==> src/rtl/channel_frame_loader.sv <==
// Ping-pong frame loader: streams N*N H words (row-major) then N y words into two banks.
// Optional macro FRAME_LAST_CHECK_EN adds s_last/err framing check.
module channel_frame_loader #(
   parameter int unsigned WL = 16,
   parameter int unsigned N  = 8
) (
   input  logic                clk,
   input  logic                rst,
   input  logic [WL-1:0]       s_data,
   input  logic                s_valid,
   output logic                s_ready,
   output logic [WL*N*N-1:0]   Hmatrix_o,
   output logic [WL*N-1:0]     Yarray_o,
   output logic                frame_valid,
   input  logic                frame_ready
`ifdef FRAME_LAST_CHECK_EN
   ,
   input  logic                s_last,
   output logic                err
`endif
);

   localparam int unsigned FRAME_WORDS = N*N + N;
   localparam int unsigned CW          = $clog2(FRAME_WORDS);

   typedef enum logic {EMPTY = 1'b0, FULL = 1'b1} bank_state_t;

   bank_state_t          bank_st [2];
   logic [WL-1:0]        mem [2][FRAME_WORDS];
   logic [CW-1:0]        cnt;
   logic                 wr_bank;
   logic                 rd_bank;

   logic                 accept;
   logic                 last_word;
   logic                 frame_err;
   logic                 fill_done;
   logic                 rel_fire;

   assign s_ready     = (bank_st[wr_bank] == EMPTY);
   assign frame_valid = (bank_st[rd_bank] == FULL);
   assign accept      = s_valid & s_ready;
   assign last_word   = (cnt == CW'(FRAME_WORDS - 1));
   assign rel_fire    = frame_valid & frame_ready;

`ifdef FRAME_LAST_CHECK_EN
   assign frame_err   = accept & (s_last != last_word);
`else
   assign frame_err   = 1'b0;
`endif

   assign fill_done   = accept & last_word & ~frame_err;

   // Fill and release touch different banks, so both may fire on one edge.
   always_ff @(posedge clk or negedge rst) begin
      if (!rst) begin
         cnt        <= '0;
         wr_bank    <= 1'b0;
         rd_bank    <= 1'b0;
         bank_st[0] <= EMPTY;
         bank_st[1] <= EMPTY;
         for (int b = 0; b < 2; b++) begin
            for (int i = 0; i < int'(FRAME_WORDS); i++) begin
               mem[b][i] <= '0;
            end
         end
      end else begin
         if (accept) begin
            mem[wr_bank][cnt] <= s_data;
            cnt <= (last_word || frame_err) ? '0 : cnt + CW'(1);
         end
         if (fill_done) begin
            bank_st[wr_bank] <= FULL;
            wr_bank          <= ~wr_bank;
         end
         if (rel_fire) begin
            bank_st[rd_bank] <= EMPTY;
            rd_bank          <= ~rd_bank;
         end
      end
   end

`ifdef FRAME_LAST_CHECK_EN
   // Sticky framing error; only reset clears it.
   always_ff @(posedge clk or negedge rst) begin
      if (!rst) begin
         err <= 1'b0;
      end else if (frame_err) begin
         err <= 1'b1;
      end
   end
`endif

   // Presented bank is unpacked onto the flat H and y buses.
   always_comb begin
      Hmatrix_o = '0;
      Yarray_o  = '0;
      for (int i = 0; i < int'(N*N); i++) begin
         Hmatrix_o[WL*i +: WL] = mem[rd_bank][i];
      end
      for (int r = 0; r < int'(N); r++) begin
         Yarray_o[WL*r +: WL] = mem[rd_bank][N*N + r];
      end
   end

endmodule

==> config.mk <==
export PLATFORM = asap7
export DESIGN_NAME = channel_frame_loader
export DESIGN_NICKNAME = d
export VERILOG_FILES = /design/src/rtl/channel_frame_loader.sv
export SDC_FILE = /design/constraint.sdc
export NUM_CORES = 2
export LEC_CHECK = 0
export BUFFER_PORTS_ARGS = -buffer_cell BUFx3_ASAP7_75t_R
export CORE_MARGIN = 1.5
export CORE_UTILIZATION = 60
export CORNER = TC
export DETAILED_ROUTE_END_ITERATION = 8
export PLACE_DENSITY_LB_ADDON = 0.15
export SLEW_MARGIN = 20
export SYNTH_ARGS = -nofsm -noshare
export SYNTH_HDL_FRONTEND = slang
export SYNTH_SLANG_ARGS = --single-unit
==> constraint.sdc <==
# times in ps, capacitances in fF
create_clock -name clk -period 605 [get_ports clk]
set_input_delay 60.5 -clock clk [delete_from_list [all_inputs] [get_ports clk]]
set_output_delay 60.5 -clock clk [all_outputs]
set_load 10 [all_outputs]
### Word-level counts from Yosys, hierarchy flattened

Cells that the tools add are included.

* add/subtract/negate cells: 1
* magnitude comparators: 6
* equal/unequal tests: 1
* muxes and demuxes: 21
* bitwise logic cells: 12
* reductions and logical operators: 3

Operators with widths (number)
* 2-to-1 mux 1152 bit: 4
* bitwise mux 2304 bit: 1
* demux 1152 bit (select 1 bit): 1
* demux 16 bit (select 7 bit): 1
* 2-to-1 mux 16 bit: 1
* greater-or-equal comparator 8 bit (second input constant): 1
* less-than comparator 8 x 1 -> 1 bit (second input constant): 1
* 2-to-1 mux 1 bit: 8
* inverter 7 -> 8 bit: 1
* adder 7 x 1 -> 7 bit (second input constant): 1
* equality test 7 bit (second input constant): 1
* 2-to-1 mux 7 bit: 1
* greater-or-equal comparator 2 bit (second input constant): 2
* less-than comparator 2 x 1 -> 1 bit (second input constant): 2
* 2-to-1 mux 2 bit: 2
* inverter 1 -> 2 bit: 2
* AND 1 bit: 3
* logical AND 1 bit: 3
* inverter 1 bit: 3
* AND 2 bit: 1
* demux 1 bit (select 1 bit): 2
* inverter 2 bit: 1
* OR 2 bit: 1

* bits in registers: 2315
* bits of input ports: 20
* output and inout port bits: 1154
* word-level logic and storage cells: 193

### Longest topological paths before layout

* depth after elaboration: 10
* depth in mapped cells: 9
* depth with buffers taken out: 4

### Worst setup path after synthesis

OpenSTA, ideal clock, no wires.

* path kind: flip-flop to output port
* from: register rd_bank
* to: output Hmatrix_o[256]
* data arrival time: 242.6 ps
* data required time: 544.5 ps
* setup slack: 301.9 ps
* cell stages (with the launch flop): 6
* buffers on the path: 3
* cell sequence: DFFASRHQNx1 -> BUFx2 -> INVx1 -> BUFx2 -> BUFx2 -> AOI21x1

* longest elaborated chain between the ends: 4

RTL lines
* start: declaration: RTL line 32 `logic rd_bank;`
* start signal: assignment: RTL line 78 `rd_bank <= ~rd_bank;`
* inverter 1 -> 2 bit (implied by the code): RTL line 99 `Hmatrix_o[WL*i +: WL] = mem[rd_bank][i];`
* 2-to-1 mux 1152 bit (3 in a row)
* end: declaration: RTL line 12 `output logic [WL*N*N-1:0] Hmatrix_o,`

No other way between the ends. The select of a mux whose other input is x is not followed.

### Final worst setup path

* from: register rd_bank
* to: output Hmatrix_o[154]

Same word-level chain as after synthesis.

==> flow_results.org <==
** Power
- Combinational cells account for 53.2% of the total power.
- Summed over all cells, the static leakage comes to 1620 nW.
- Cell internal power dissipation :: 8.22 mW
- The clock network accounts for 25.2% of the total power.
- Peak VDD IR :: 9000 uV
- Of the total power, the share spent switching nets is 48.4%.
- The analysis attributes to net switching a power of 7.72 mW.
- Sequential share of power :: 21.6%
- In this run the power density over the cells is 8130 mW/mm^2.

** Floorplanning
- Placement row count :: 197
- In this run the vertical extent of the chip is 56.6 um.
- Io pins :: 1174
- Horiz. Die Dim :: 56.6 um
- The die covers 0.00320 mm^2.
- After floorplanning, the core was sized to cover 0.00285 mm^2.
- Starting utilization of the core area :: 60.5%

** Global route
- Entering global routing, the biggest net connects 176 pins.
- For this run the aggregate overflow at the end of global routing stands at 0.
- The via count of the first global-routing pass is 112000.
- Global routing used 18.3% of the available tracks.
- The first global-routing pass estimated 72900 um of wire.

** STA
- Clock skew on the completed layout was measured at 15.9 ps.
- For the pin with the worst max-slew slack, the measured transition is 517 ps.
- The hold violation total from the final report is 0.
- Setup violations remaining at the end of the flow were counted as 72.
- Max Freq :: 1460 MHz
- Final Critical Period :: 685 ps
- Worst-case headroom to the max-slew limit :: -61.7%
- Setup slack on the critical path of the routed design comes to -79.7 ps.
- Share of the clock period used by the worst path :: 113%
- Across all hold checks on the routed design, the worst slack comes to 9.43 ps.
- Number of max-slew violations in the final report :: 140

** Critical path
- Kind of end point of the critical path :: primary output
- Data on the critical path arrives at its endpoint at 624 ps.
- The worst setup path is launched from a register.
- At the worst endpoint, the required time is 545 ps.
- For flop-to-flop paths, the worst setup slack is 107 ps.
- Largest fanout on the critical path :: 171
- Kind of critical path :: register to primary output

** Clocking
- Bufs on Longest Clock Path :: 4
- Clock buffer count from CTS :: 125
- CTS tree :: built
- Clock transition at path regs :: 16 ps
- Latest clock arrival within the worst-skew pair :: 134 ps
- For this design, the sink count on the clock tree is 2315.
- CTS placed an instance of BUFx16f_ASAP7_75t_R at the clock tree root.
- The H-tree generated during clock tree synthesis spans 3 levels.

** Yosys
- Total of warnings raised by yosys :: 1
- Proportion of netlist area held by the largest area contributor :: 51.0%
- Count of mapped cells out of synthesis :: 12200
- Ys flop type :: DFFASRHQNx1_ASAP7_75t_R
- After synthesis the netlist holds a flip-flop and latch count of 2315.
- Area leader, netlist :: DFFASRHQNx1_ASAP7_75t_R
- Post-synth design cell area :: 0.00172 mm^2
- Summing the sequential cell areas from Yosys gives 51.0% of the chip area.
- Dominant cells by area after synthesis :: DFFASRHQNx1_ASAP7_75t_R (51%), AO21x1_ASAP7_75t_R (8.9%), AND3x1_ASAP7_75t_R (6.9%)
- Average footprint of a synthesized cell :: 0.141 um^2
- Cell with the most instances after synthesis :: DFFASRHQNx1_ASAP7_75t_R
- Yosys cell types :: 35
- The commonest cells after synthesis are DFFASRHQNx1_ASAP7_75t_R (2315), AO21x1_ASAP7_75t_R (1751), INVx1_ASAP7_75t_R (1571), AND3x1_ASAP7_75t_R (1359), NAND2x1_ASAP7_75t_R (1151).
- After synthesis, the share of flip-flops with an asynchronous set or reset is 100%.

** Place
- HPWL reported at the end of detailed placement :: 33300 um
- Pre-CTS worst setup slack :: 151 ps
- Port buffering added 1173 buffers.
- GPL Wtd Cong :: 0.608

** Cells and area
- Antenna diode count :: 0
- Footprint of the flip-flops and latches :: 878 um^2
- At the end of the flow, the number of nets in the layout was 15000.
- Counting the fill cells in the layout gives 14200.
- Cells fill 68.9% of the core in the end.
- The post-route netlist has 23.1% of its cells at a drive strength greater than 1.
- Area taken by multi-input logic gates :: 676 um^2
- Layout overhead on the synthesized area :: 13.9%

** Run status
- The run finished, with violations left.
- Violations in the final reports :: slew limit, setup timing

** Drt
- DR WL M3 :: 24900 um
- M4 Wirelength :: 10500 um
- Wire length on M2 :: 14200 um
- In the routed design, unresolved DRC markers number 0.
- Number of vias per cell after detailed routing :: 8.33
- For this block, the initial DRC count from the detailed router was 4126.
- Post-detailed-routing wire length :: 51400 um
- The count of nets left with antenna violations once routing finished came out at 0.
- Dividing the detail-routed wire length by the instance count gives 3.27 um.
- For this run, the detailed router's first-pass iteration total came to 6.
- Total number of vias :: 131000

** Hold path
- The path class of the tightest hold or removal check is primary input to register.

** Job
- Max-cap violations in this run came to 0.
==> routing by layer <==
layer	global-route usage [%]	vias to the layer above	part of all wire, %
M3	36.9	14200	49
M5	3.56	28	3.2
M7	0.0497	-	0.031
M1	-	43200	-
M6	0	2	0.064
M2	41.7	72100	28
M4	8.41	1381	20
==> metrics by stage <==
stage | area, um^2 | cells | power, mW | TNS (ps)
CTS | 1950 | 15700 | 15.7 | 0
detailed placement | 1880 | 15400 | 11.8 | 0
global route | 1960 | 15700 | 16.2 | -1470
finish | 1960 | 15700 | 15.9 | -2274
floorplan | 1820 | 14600 | 9.76 | 0
global placement | 1880 | 15400 | 11.8 | 0
==> power groups by stage <==
stage | Clock [mW] | Sequential [mW] | Combinational, mW
3_5_place_dp | 0 | 3.52 | 8.29
3_3_place_gp | 0 | 3.51 | 8.28
2_1_floorplan | 0 | 3.48 | 6.28
4_1_cts | 3.99 | 3.44 | 8.31
5_1_grt | 4.12 | 3.44 | 8.64
6_report | 4.02 | 3.44 | 8.49
==> critical path, stage by stage (launching register included) <==
cell,delay (ps)
DFFASRHQNx1_ASAP7_75t_R,88
BUFx24_ASAP7_75t_R,45
BUFx12f_ASAP7_75t_R,23
BUFx24_ASAP7_75t_R,28
NAND2x1_ASAP7_75t_R,76
OA21x2_ASAP7_75t_R,33
BUFx3_ASAP7_75t_R,33
==> cells in the final DEF (no fill, tap or decap), types with 317 or more instances in the layout <==
master,n
DFFASRHQNx1_ASAP7_75t_R,2315
TIEHIx1_ASAP7_75t_R,2315
AO21x1_ASAP7_75t_R,1751
INVx1_ASAP7_75t_R,1568
AND3x1_ASAP7_75t_R,1359
BUFx3_ASAP7_75t_R,1354
NAND2x1_ASAP7_75t_R,1133
OA21x2_ASAP7_75t_R,1080
AOI21x1_ASAP7_75t_R,612
AO21x2_ASAP7_75t_R,405
AND4x1_ASAP7_75t_R,317
==> final timing paths <==
check | endpoint | depth (start not counted) | from
worst min register to register | mem[1404] | 1 | mem[1404]
worst min-delay path | mem[548] | 4 | s_data[4]
worst max-delay path | Hmatrix_o[154] | 6 | rd_bank
max in group asynchronous | mem[1795] | 9 | rst
worst max register to register | mem[341] | 5 | cnt[5]
min in group asynchronous | mem[871] | 5 | rst
==> kinds of logic after synthesis <==
kind of cell	after synthesis	synth area share, %
flops	2315	51.0
compound gates	3850	21.9
xor+xnor	5	0.0466
other cells	1	0.00254
buf+inv	2788	9.85
simple gates	3279	17.3
==> timing repair <==
item | 4_1_cts | 5_1_grt
setup buffers | 0 | 10
hold buffers | 31 | 2
endpoints found under the hold margin | 587 | 8
setup endpoints to repair | 2 | 381
pin swaps | 0 | 14
gates cloned | 0 | 5
gates resized for setup | 2 | 25
==> layout make-up <==
class,count,share of cell area (%)
clock buffers,189,3.28
clock inverters,35,0.167
inverters,1576,3.52
multi-input cells,7134,34.5
flip-flops and latches,2315,44.8
well taps,593,0.882
tie cells,2315,5.16
repair buffers,1547,7.77
==> registers in the layout, summed over array words and instances (netlist names) <==
| name | cells |
|---|---|
| mem | 2304 |
| rd_bank | 1 |
| cnt | 7 |
| wr_bank | 1 |
| bank_st | 2 |
Note: power is estimated with default switching activity, not from simulation.
